===== src/rtl/isa_pkg.sv =====
// isa_pkg: shared op-bus field constants and helpers for the 16-bit ISA.
// Used by the fetch unit (HLT detection) and by decode-side consumers.
package isa_pkg;

  // Major opcode field op[15:14]
  localparam logic [1:0] OPC_ALU = 2'b11;
  localparam logic [1:0] OPC_BR  = 2'b10;
  localparam logic [1:0] OPC_LD  = 2'b00;
  localparam logic [1:0] OPC_ST  = 2'b01;

  // Branch condition "always" in op[13:11]
  localparam logic [2:0] BR_COND = 3'b111;

  // ALU sub-opcodes in op[7:4]
  localparam logic [3:0] SUB_OUT = 4'b1100;
  localparam logic [3:0] SUB_HLT = 4'b1111;

  // Field slice positions
  localparam int OPC_MSB = 15;
  localparam int OPC_LSB = 14;
  localparam int BRC_MSB = 13;
  localparam int BRC_LSB = 11;
  localparam int SUB_MSB = 7;
  localparam int SUB_LSB = 4;

  // True when the word is the HLT encoding (ALU major opcode with HLT sub-op).
  function automatic logic is_hlt(input logic [15:0] op);
    return (op[OPC_MSB:OPC_LSB] == OPC_ALU) && (op[SUB_MSB:SUB_LSB] == SUB_HLT);
  endfunction

endpackage


===== src/rtl/ifu_pc_reg.sv =====
// ifu_pc_reg: program counter for the fetch unit.
// Async reset to RESET_PC; a redirect load wins over a sequential increment.
// Increment wraps modulo 2^ADDR_W without any carry indication.
module ifu_pc_reg #(
  parameter int                 ADDR_W   = 12,
  parameter logic [ADDR_W-1:0]  RESET_PC = '0
) (
  input  logic              clk,
  input  logic              rst,
  input  logic              load_i,
  input  logic [ADDR_W-1:0] load_val_i,
  input  logic              inc_i,
  output logic [ADDR_W-1:0] pc_o
);

  logic [ADDR_W-1:0] pc_q;
  logic [ADDR_W-1:0] pc_d;

  // Next PC: load has priority, then increment, otherwise hold.
  always_comb begin
    pc_d = pc_q;
    if (load_i) begin
      pc_d = load_val_i;
    end else if (inc_i) begin
      pc_d = pc_q + {{(ADDR_W-1){1'b0}}, 1'b1};
    end else begin
      pc_d = pc_q;
    end
  end

  // PC register with asynchronous reset.
  always_ff @(posedge clk or posedge rst) begin
    if (rst) begin
      pc_q <= RESET_PC;
    end else begin
      pc_q <= pc_d;
    end
  end

  assign pc_o = pc_q;

endmodule


===== src/rtl/instr_fetch_unit.sv =====
// instr_fetch_unit: fetches 16-bit instruction words at PC and presents them
// on the op bus under a valid/ready handshake, with branch redirect.
// Optional feature macro IFU_HALT_DETECT_EN: when defined, the transfer of a
// HLT word stops fetching until reset and raises halted.
module instr_fetch_unit
  import isa_pkg::*;
#(
  parameter int                 ADDR_W   = 12,
  parameter logic [ADDR_W-1:0]  RESET_PC = '0
) (
  input  logic              clk,
  input  logic              rst,
  input  logic              run,
  output logic              imem_req,
  output logic [ADDR_W-1:0] imem_addr,
  input  logic [15:0]       imem_data,
  input  logic              imem_valid,
  output logic [15:0]       op_out,
  output logic              op_valid,
  input  logic              op_ready,
  output logic [ADDR_W-1:0] op_pc,
  input  logic              redirect,
  input  logic [ADDR_W-1:0] redirect_pc,
  output logic              halted
);

  typedef enum logic [2:0] {
    IDLE  = 3'd0,
    REQ   = 3'd1,
    WAIT  = 3'd2,
    HOLD  = 3'd3,
    DRAIN = 3'd4,
    HALT  = 3'd5
  } state_e;

  state_e            state_q, state_d;
  logic              req_q, req_d;
  logic              op_valid_q, op_valid_d;
  logic [15:0]       op_out_q, op_out_d;
  logic [ADDR_W-1:0] op_pc_q, op_pc_d;
  logic              halted_q, halted_d;
  logic              pc_load_s;
  logic              pc_inc_s;
  logic [ADDR_W-1:0] pc_s;

  ifu_pc_reg #(
    .ADDR_W   (ADDR_W),
    .RESET_PC (RESET_PC)
  ) u_pc (
    .clk        (clk),
    .rst        (rst),
    .load_i     (pc_load_s),
    .load_val_i (redirect_pc),
    .inc_i      (pc_inc_s),
    .pc_o       (pc_s)
  );

  // Next-state, PC control and next values of the registered outputs.
  always_comb begin
    state_d   = state_q;
    pc_load_s = 1'b0;
    pc_inc_s  = 1'b0;
    op_out_d  = op_out_q;
    op_pc_d   = op_pc_q;
    halted_d  = 1'b0;

    case (state_q)
      IDLE: begin
        if (redirect) begin
          pc_load_s = 1'b1;
          state_d   = run ? REQ : IDLE;
        end else if (run) begin
          state_d = REQ;
        end else begin
          state_d = IDLE;
        end
      end
      REQ: begin
        // A request already left this cycle; a redirect must drain its reply.
        if (redirect) begin
          pc_load_s = 1'b1;
          state_d   = DRAIN;
        end else begin
          state_d = WAIT;
        end
      end
      WAIT: begin
        if (redirect) begin
          pc_load_s = 1'b1;
          state_d   = imem_valid ? REQ : DRAIN;
        end else if (imem_valid) begin
          op_out_d = imem_data;
          op_pc_d  = pc_s;
          pc_inc_s = 1'b1;
          state_d  = HOLD;
        end else begin
          state_d = WAIT;
        end
      end
      HOLD: begin
        // Redirect discards the held op even if it would transfer this cycle.
        if (redirect) begin
          pc_load_s = 1'b1;
          state_d   = REQ;
        end else if (op_ready) begin
`ifdef IFU_HALT_DETECT_EN
          if (is_hlt(op_out_q)) begin
            state_d = HALT;
          end else if (run) begin
            state_d = REQ;
          end else begin
            state_d = IDLE;
          end
`else
          if (run) begin
            state_d = REQ;
          end else begin
            state_d = IDLE;
          end
`endif
        end else begin
          state_d = HOLD;
        end
      end
      DRAIN: begin
        if (redirect) begin
          pc_load_s = 1'b1;
          state_d   = imem_valid ? REQ : DRAIN;
        end else if (imem_valid) begin
          state_d = REQ;
        end else begin
          state_d = DRAIN;
        end
      end
      HALT: begin
        state_d = HALT;
      end
      default: begin
        state_d = IDLE;
      end
    endcase

    req_d      = (state_d == REQ);
    op_valid_d = (state_d == HOLD);
`ifdef IFU_HALT_DETECT_EN
    halted_d   = (state_d == HALT);
`else
    halted_d   = 1'b0;
`endif
  end

  // State and output registers; reset drops any in-flight fetch.
  always_ff @(posedge clk or posedge rst) begin
    if (rst) begin
      state_q    <= IDLE;
      req_q      <= 1'b0;
      op_valid_q <= 1'b0;
      op_out_q   <= 16'h0000;
      op_pc_q    <= RESET_PC;
      halted_q   <= 1'b0;
    end else begin
      state_q    <= state_d;
      req_q      <= req_d;
      op_valid_q <= op_valid_d;
      op_out_q   <= op_out_d;
      op_pc_q    <= op_pc_d;
      halted_q   <= halted_d;
    end
  end

  assign imem_req  = req_q;
  assign imem_addr = pc_s;
  assign op_out    = op_out_q;
  assign op_valid  = op_valid_q;
  assign op_pc     = op_pc_q;
  assign halted    = halted_q;

endmodule


===== config.mk =====
export PLATFORM = asap7
export DESIGN_NAME = instr_fetch_unit
export DESIGN_NICKNAME = d
export VERILOG_FILES = /design/src/rtl/isa_pkg.sv /design/src/rtl/ifu_pc_reg.sv /design/src/rtl/instr_fetch_unit.sv
export SDC_FILE = /design/constraint.sdc
export NUM_CORES = 1
export LEC_CHECK = 0
export BUFFER_PORTS_ARGS = -buffer_cell BUFx2_ASAP7_75t_R
export CAP_MARGIN = 20
export CORE_MARGIN = 1.2
export CORE_UTILIZATION = 45
export CORNER = BC
export DETAILED_ROUTE_END_ITERATION = 10
export PLACE_DENSITY = 0.72
export SETUP_SLACK_MARGIN = 40.0
export SKIP_CTS_REPAIR_TIMING = 1
export SLEW_MARGIN = 30
export SYNTH_ARGS = -nofsm -noshare
export SYNTH_HDL_FRONTEND = slang
export SYNTH_SLANG_ARGS = --single-unit

===== constraint.sdc =====
# times in ps, capacitances in fF
create_clock -name clk -period 200 [get_ports clk]
set_input_delay 20 -clock clk [delete_from_list [all_inputs] [get_ports clk]]
set_output_delay 20 -clock clk [all_outputs]
set_load 1 [all_outputs]

Word-level counts from Yosys, hierarchy flattened
Index checks and enable logic that the tools add are counted.
{ "classes": {"addsub": 1, "n_eq_ne": 7, "n_mux": 15, "bitwise_logic": 1, "reduce_logical": 4} }
{ "ops": {"columns": ["cell", "count"], "rows": [
  ["two-way mux 12 bit", 2],
  ["one-hot mux 3 bit (6 select lines)", 1],
  ["two-way mux 3 bit", 5],
  ["adder 12 x 1 -> 12 bit, second input constant", 1],
  ["== test 3 x 2 -> 1 bit, second input constant", 3],
  ["two-way mux 1 bit", 7],
  ["== test 3 x 1 -> 1 bit, second input constant", 2],
  ["== test 3 bit, second input constant", 2],
  ["OR reduction 5 bit", 1],
  ["logical NOT 3 bit", 1],
  ["AND reduction 3 bit", 1],
  ["nonzero test 2 bit", 1],
  ["NOT 1 bit", 1]
]} }
{ "word_totals": {"reg_bits": 45, "inputBits": 34, "out_inout_bits": 43} }

Logic depth before layout (Yosys ltp)
Gate-level depths: netlist of run 1.
{ "depth": {"ltp_word": 5, "mapped_depth": 8, "depth_no_buf": 6} }

By module
A second synthesis of run 1 with hierarchy kept.
{ "unflattened": {"hier_cells": 236, "hier_area_um2": 33.476} }
{ "modules_own_cells": {"columns": ["mod", "instances", "cells_each", "area_per_inst_um2", "seq_area_each_um2"], "rows": [
  ["instr_fetch_unit", 1, 157, 22.818, 12.510],
  ["ifu_pc_reg", 1, 79, 10.658, 4.549]
]} }

Least setup slack after synthesis of run 1
OpenSTA, ideal clock, no wires.
{ "synth_timing": {"path_type": "register to register", "start": "register state_q[2]", "end": "register u_pc.pc_q[5], in the netlist u_pc.pc_o[5]", "arrival_ps": 161.9, "t_required_ps": 185.1, "path_slack_ps": 23.2, "stages_incl_launch_ff": 7, "period_less_slack_ps": 176.8, "cell_sequence": "DFFASRHQNx1 -> INVx1 -> OR5x1 -> BUFx2 -> OR4x1 -> INVx1 -> AO221x1"} }
{ "synth_via": {"elab_chain_len": 4, "elab_cells_between_ends": 10, "classes_between": "4 x eq/ne; 3 x mux; 3 x reduce/logical"} }
{ "synth_rtl": {"columns": ["item", "line", "text"], "rows": [
  ["start, declared", "instr_fetch_unit.sv:36", "state_e state_q, state_d;"],
  ["start signal, assigned", "instr_fetch_unit.sv:162", "state_q <= state_d;"],
  ["== test 3 bit, or another cell as far along", "instr_fetch_unit.sv:67", "case (state_q)"],
  ["OR reduction 5 bit (no line)", null, null],
  ["two-way mux 1 bit", null, null],
  ["two-way mux 12 bit or nonzero test 2 bit (tied branches)", null, null],
  ["end signal, assigned", "ifu_pc_reg.sv:36", "pc_q <= pc_d;"],
  ["end, declared", "ifu_pc_reg.sv:16", "logic [ADDR_W-1:0] pc_q;"]
]} }
Several ways; a longest one is shown, not always the timed one.
A chain may end at the register's enable or synchronous reset.

Worst setup path in the final report of run 1
{ "layout_timing": {"start": "register state_q[1]", "end": "register req_q, in the netlist imem_req"} }
{ "layout_via": {"elab_chain_len": 3, "elab_cells_between_ends": 8, "classes_between": "6 x eq/ne; 1 x mux; 1 x reduce/logical"} }
{ "layout_rtl": {"columns": ["item", "line", "text"], "rows": [
  ["== test 3 bit, or another cell as far along", "instr_fetch_unit.sv:67", null],
  ["one-hot mux 3 bit (6 select lines) (*)", "instr_fetch_unit.sv:67", null],
  ["named net state_d[0]", "instr_fetch_unit.sv:36", null],
  ["== test 3 x 1 -> 1 bit (*)", "instr_fetch_unit.sv:143", "req_d = (state_d == REQ);"],
  ["named net req_d", "instr_fetch_unit.sv:37", "logic req_q, req_d;"],
  ["end signal, assigned", "instr_fetch_unit.sv:163", "req_q <= req_d;"],
  ["end, declared", "instr_fetch_unit.sv:37", null]
]} }
The timed path passes the listed nets; every way through them passes the cells marked *.

==> flow_metrics.py, run 1 <==
metrics = {
    "synth": {
        "netlist_instances": 241,
        "syn_avg_cell_area_sq_um": 0.1379,
        "synth_adder_area_share_pct": 0,
        "synth_comb_area_leader": "compound AO/OA/AOI/OAI gates",
        "seq_area_frac_synth_pct": 51.34,
        "synth-simple-area-share_pct": 16.19,
        "netlist_area_sq_um": 33.23,
        "synth_xor_xnor_area_share_pct": 0,
        "synth_cell_type_count": 30,
        "ys_seq_elements": 45,
        "synth_compound_area_share_pct": 20.84,
        "yosys_warnings": 1,
    },
    "clock_network": {
        "cts_num_sinks": 45,
        "tritoncts": "built",
        "root_buffer": "BUFx2",
        "clock_latency_ps": 41,
        "path_clk_slew_ps": 30,
        "htreeDepth": 2,
        "cts.path.max_buffers": 2,
        "cts-buffers-inserted": 5,
    },
    "floorplan": {
        "row_count": 31,
        "coreArea_sq_um": 71.41,
        "start_util_pct": 46.53,
        "die_width_um": 10.99,
        "io_pins": 77,
        "die_y_um": 10.99,
        "die_area_sq_um": 120.8,
    },
    "worst_setup_path": {
        "cp.required_ps": 229,
        "crit_fanout": 5,
        "cp-end-kind": "register",
        "cp-start-kind": "register",
        "worst_ep_arrival_time_ps": 206,
        "worst-setup-path-type": "register to register",
    },
    "route": {
        "wl_per_cell_um": 1.602,
        "dr.pass1.iters": 2,
        "vias": 2676,
        "drc": 0,
        "ant_nets": 0,
        "via_per_inst": 5.792,
        "first_iter_violations": 68,
        "wl_um": 740,
    },
    "pwr": {
        "p_leak_nw": 24.12,
        "peakVddDrop_mv": 6.699,
        "p_sw_mw": 0.5471,
        "intPower_mw": 1.127,
        "power_frac_clock_pct": 12.9,
        "seqPwrFrac_pct": 38.5,
        "power_density_mw_per_mm2": 35820,
        "switching_share_pct": 32.68,
        "power_frac_comb_pct": 48.6,
        "power_mw": 1.674,
    },
    "layout": {
        "final_cell_mix": "91 x BUFx2, 55 x INVx1, 45 x DFFASRHQNx1, 45 x TIEHIx1",
        "final_nets": 433,
        "drive_gt1_share_pct": 47.25,
        "num_antenna_cells": 0,
        "final_cell_count_no_fill": 462,
        "final_common_cell": "BUFx2",
        "area_delta_synth_final_pct": 40.68,
    },
    "timing": {
        "finalSetupViolations": 0,
        "fmax_mhz": 5660,
        "final_max_slew_viol_count": 0,
        "tightest_slew_ps": 107.7,
        "finClkSkew_ps": 4.463,
        "fin_crit_sh_pct": 88.33,
        "hold_viol": 0,
        "rsz0062_at_grt": "true",
        "finalCriticalPeriod_ps": 176.7,
        "relSlewSlack_pct": 66.36,
        "setup_tns_ps": 0,
    },
    "placed_design": {
        "gp_congestion": 0.5129,
        "port_buffers": 75,
        "dp_hpwl_um": 536.8,
        "placed_cells": 421,
    },
    "run": {
        "drv_cap": 0,
    },
    "global_route": {
        "grt_use_m3_pct": 13.68,
        "grt-ovfl-total": 0,
        "first_global_vias": 2384,
        "m4_usage_pct": 2.433,
        "grt_util_all_layers_pct": 7.138,
        "grt_max_degree": 46,
        "grt-busiest-layer": "M2",
        "grt_first_pass_wirelength_um": 1140,
        "grtUsagem2_pct": 16.25,
    },
    "run_status": {
        "outcome": "complete, no violations",
    },
    "worst_hold_path": {
        "hp-class": "primary input to register",
    },
}
[final cells by class]
cell class | instances | area [sq um]
multi-input combinational | 125 | 12.64
tie | 46 | 2.012
fill | 425 | 24.67
tap | 62 | 1.808
inverter | 57 | 2.566
clock buffer | 8 | 0.9040
timing repair buffer | 119 | 9.754
sequential | 45 | 17.06
[cell usage after synthesis, drive strengths merged]
cell	number	area, sq um
AND4	1	0.1021
INV	57	2.566
OA21	26	2.654
OA211	3	0.3499
AO22	1	0.1312
AO221	1	0.1458
OR3	6	0.5249
AO222	1	0.1750
BUF	13	1.210
AND2	5	0.4374
TIELO	1	0.04374
AO32	9	1.050
AND5	2	0.4082
AO21	21	1.837
OR5	1	0.1166
OR2	20	1.750
NOR2	3	0.3208
TIEHI	1	0.04374
OAI21	1	0.1166
AND3	2	0.1750
NAND2	13	1.137
DFFASRHQN	45	17.06
AOI21	4	0.4666
OR4	4	0.4082
[power groups by stage]
stage	sequential, mW	clock (mW)	combinational (mW)
6_report	0.644	0.217	0.813
5_1_grt	0.654	0.226	0.860
3_3_place_gp	0.660	0	0.702
3_5_place_dp	0.664	0	0.705
2_1_floorplan	0.661	0	0.465
4_1_cts	0.653	0.219	0.709
[metrics by stage]
stage	utilization [%]	instance area, sq um	setup WS [ps]	hold slack [ps]
floorplan	-	35.52	26.28	27.06
global placement	59.35	42.38	15.39	39.13
detailed placement	59.35	42.38	12.36	39.18
CTS	60.62	43.29	9.002	-7.427
global route	65.46	46.74	19.78	0.007237
finish	65.46	46.74	23.34	1.621
[state kept, by name, indices dropped and copies added (netlist names)]
signal	cells
op_out	16
op_pc	12
state_q	3
u_pc.pc_o	12
op_valid	1
imem_req	1
[worst max-delay path, cell delays in order (launching register included)]
cell,delay (ps)
DFFASRHQNx1,56
BUFx3,20
BUFx6f,14
AND2x4,13
AO21x1,11
AND3x1,17
OR3x1,16
AND3x1,19
[per-layer routing]
metal  up-vias  wire length [um]  part of all wire [%]
M1        1042                 -                     -
M2        1405               268                    36
M3         179               356                    48
M4          50                74                    10
M5           0                40                   5.4
M6           0                 0                     0
M7           -                 0                     0
[cell families (layout without fill, tap and decap cells)]
kind of cell | count (synthesis) | after routing
DFF | 45 | 45
buffers and inverters | 70 | 184
and+or+nand+nor | 57 | 58
AOI/OAI and AO/OA | 67 | 67
other | 2 | 46
[final timing paths]
check | startpoint | endpoint | slack [ps] | depth (start not counted)
min | redirect_pc[1] | u_pc.pc_o[1]$_DFFE_PP0P_ | 2 | 3
min reg2reg | op_pc[7]$_DFFE_PP0P_ | op_pc[7]$_DFFE_PP0P_ | 40 | 1
max | state_q[1]$_DFF_PP0_ | imem_req$_DFF_PP0_ | 23 | 7
max reg2reg | state_q[1]$_DFF_PP0_ | imem_req$_DFF_PP0_ | 23 | 7
min in group asynchronous | rst | op_out[0]$_DFFE_PP0P_ | 5 | 3
max in group asynchronous | rst | op_out[8]$_DFFE_PP0P_ | 165 | 3
No activity file was read; power rests on OpenSTA's default activity.
==> run 2: changes to the inputs <==
--- a/config.mk
+++ b/config.mk
@@ -17,4 +17,6 @@
 export SLEW_MARGIN = 30
 export SYNTH_ARGS = -nofsm -noshare
 export SYNTH_HDL_FRONTEND = slang
+export SYNTH_HIERARCHICAL = 1
+export SYNTH_MINIMUM_KEEP_SIZE = 0
 export SYNTH_SLANG_ARGS = --single-unit
==> flow_metrics.py, run 2 <==
metrics = {
    "synth": {
        "ys_top_cells_by_count": "51 x INVx1, 45 x DFFASRHQNx1, 30 x OA21x2, 30 x OR2x2",
        "yosys_warnings": 33,
        "synth_ff_type": "DFFASRHQNx1",
        "yosysMostFrequentCell": "INVx1",
        "ys_seq_elements": 45,
        "synthArstFlopShare_pct": 100.0,
        "seq_area_frac_synth_pct": 50.96,
        "synth.largest_area_cell": "DFFASRHQNx1",
        "netlist_area_sq_um": 33.48,
        "ys_top_cells_by_area": "DFFASRHQNx1 51%, OA21x2 9.1%, OR2x2 7.8%",
        "synth_cell_type_count": 29,
        "synth.top_cell.area_share_pct": 50.96,
        "syn_avg_cell_area_sq_um": 0.1418,
        "netlist_instances": 236,
    },
    "run_status": {
        "outcome": "complete, no violations",
    },
    "run": {
        "drv_cap": 0,
    },
    "route": {
        "first_iter_violations": 24,
        "dr.pass1.iters": 2,
        "vias": 2470,
        "wl_um": 685,
        "wl_m4_um": 44,
        "via_per_inst": 5.335,
        "wl_m2_um": 255,
        "drc": 0,
        "wl_per_cell_um": 1.479,
        "top_layer": "M5",
        "dr_wl_m3_um": 342,
        "ant_nets": 0,
    },
    "global_route": {
        "grt-ovfl-total": 0,
        "grt_max_degree": 34,
        "first_global_vias": 2241,
        "grt_first_pass_wirelength_um": 1044,
        "grt_util_all_layers_pct": 6.670,
    },
    "worst_setup_path": {
        "cp-end-kind": "register",
        "timing.rr.start": "state_q[0]$_DFF_PP0_",
        "path_buf_inv": 2,
        "cp-startpoint": "state_q[0]$_DFF_PP0_",
        "cp.required_ps": 238,
        "slowest_stage": "DFFASRHQNx1",
        "cpPeakStageDelay_ps": 48,
        "cp-start-kind": "register",
        "cp_top_family": "simple AND/OR/NAND/NOR gates",
        "path_common_cell": "OR4x1",
        "cp_cell_sequence": "NAND2x1, OR4x1, INVx2, INVx8, OR4x1, OR4x1, OA211x2",
        "crit_fanout": 9,
        "worst-setup-path-type": "register to register",
        "worst_ep_arrival_time_ps": 235,
    },
    "floorplan": {
        "start_util_pct": 46.88,
        "die_area_sq_um": 121.5,
        "io_pins": 77,
        "coreArea_sq_um": 71.41,
        "die_y_um": 11.02,
        "row_count": 31,
        "die_width_um": 11.02,
    },
    "placed_design": {
        "port_buffers": 75,
        "placed_cell_area_sq_um": 42.43,
        "gp_congestion": 0.5171,
        "placement.setup.worst_slack_ps": -0.3570,
        "dp_hpwl_um": 529.1,
        "placed_cells": 417,
    },
    "layout": {
        "finalCoreUtilization_pct": 65.72,
        "final_common_cell": "BUFx2",
        "final_cell_mix": "112 x BUFx2, 49 x INVx1, 45 x DFFASRHQNx1, 45 x TIEHIx1",
        "final_cell_count_no_fill": 463,
        "drive_gt1_share_pct": 55.86,
        "area_delta_synth_final_pct": 40.20,
        "final_nets": 434,
        "post-route-cell-area_sq_um": 46.93,
        "num_antenna_cells": 0,
        "largest_reg_flops": 16,
    },
    "timing": {
        "relSlewSlack_pct": 73.06,
        "fin_hold_ws_ps": 3.870,
        "fin_crit_sh_pct": 98.46,
        "tightest_slew_ps": 86.21,
        "final_max_slew_viol_count": 0,
        "hold_viol": 0,
        "fmax_mhz": 5078,
        "rsz0062_at_grt": "true",
        "setup_slack_ps": 3.082,
        "finalCriticalPeriod_ps": 196.9,
        "finalSetupViolations": 0,
        "finClkSkew_ps": 4.186,
        "setup_tns_ps": 0,
    },
    "pwr": {
        "peakVddDrop_mv": 6.397,
        "power_mw": 1.608,
        "p_leak_nw": 24.97,
        "power_density_mw_per_mm2": 34260,
    },
    "clock_network": {
        "root_buffer": "BUFx2",
        "tritoncts": "built",
        "htreeDepth": 2,
        "cts_num_sinks": 45,
        "clock_latency_ps": 41,
        "cts.path.max_buffers": 2,
        "path_clk_slew_ps": 29,
        "cts-buffers-inserted": 5,
    },
    "worst_hold_path": {
        "hp-class": "primary input to asynchronous set/reset pin",
    },
}
## run 2: cell count changes after synthesis, sizes merged, moves of 2 or more
| cell | previous run | this run |
|---|---|---|
| INV | 57 | 53 |
| AND2 | 5 | 13 |
| OR5 | 1 | 3 |
| OR2 | 20 | 30 |
| XNOR2 | 0 | 9 |
| AO21 | 21 | 13 |
| AND3 | 2 | 4 |
| NAND2 | 13 | 1 |
| AOI21 | 4 | 0 |
| OA21 | 26 | 30 |
| AO32 | 9 | 0 |
| BUF | 13 | 10 |
## run 2: final cells by class
| class | count | area [sq um] |
|---|---|---|
| Fill cell | 407 | 24.48 |
| Sequential cell | 45 | 17.06 |
| Multi-Input combinational cell | 125 | 12.68 |
| Timing Repair Buffer | 124 | 10.00 |
| Inverter | 53 | 2.464 |
| Tie cell | 46 | 2.012 |
| Tap cell | 62 | 1.808 |
| Clock buffer | 8 | 0.9040 |
## run 2: cell families (layout without fill, tap and decap cells)
kind of cell / count (synthesis) / in the layout / share of synthesized area, %
buffers and inverters: 63 / 185 / 10.76
AOI/OAI and AO/OA: 49 / 49 / 14.94
and+or+nand+nor: 66 / 66 / 18.16
other: 3 / 46 / 0.3920
xor gates and xnor gates: 10 / 10 / 4.791
DFF: 45 / 45 / 50.96
## run 2: tightest hold or removal path: cells and delay by family
family / cells / cell delay [ps]
buf+inv: 3 / 53
## run 2: worst paths after layout
kind	slack (ps)	cells after the start	endpoint
setup / recovery	3	7	u_pc/pc_o[7]$_DFFE_PP0P_
hold / removal	4	3	u_pc/pc_o[11]$_DFFE_PP0P_
setup reg to reg	3	7	u_pc/pc_o[7]$_DFFE_PP0P_
hold reg to reg	50	2	op_out[11]$_DFFE_PP0P_
max in group asynchronous	161	4	state_q[0]$_DFF_PP0_
min in group clk	5	3	state_q[1]$_DFF_PP0_
## run 2: per-layer routing
layer | track usage [%] | up-vias
M7 | 0 | -
M2 | 13.86 | 1279
M5 | 3.046 | 0
M6 | 0 | 0
M1 | - | 1010
M3 | 13.47 | 129
M4 | 2.320 | 52
## run 2: power by group
group | total (mW) | switching, mW | internal (mW) | leakage, nW
logic | 0.773 | 0.336 | 0.437 | 19.0
registers | 0.621 | 0.0670 | 0.554 | 5.22
clock network | 0.214 | 0.106 | 0.108 | 0.718
total | 1.61 | 0.509 | 1.10 | 25.0
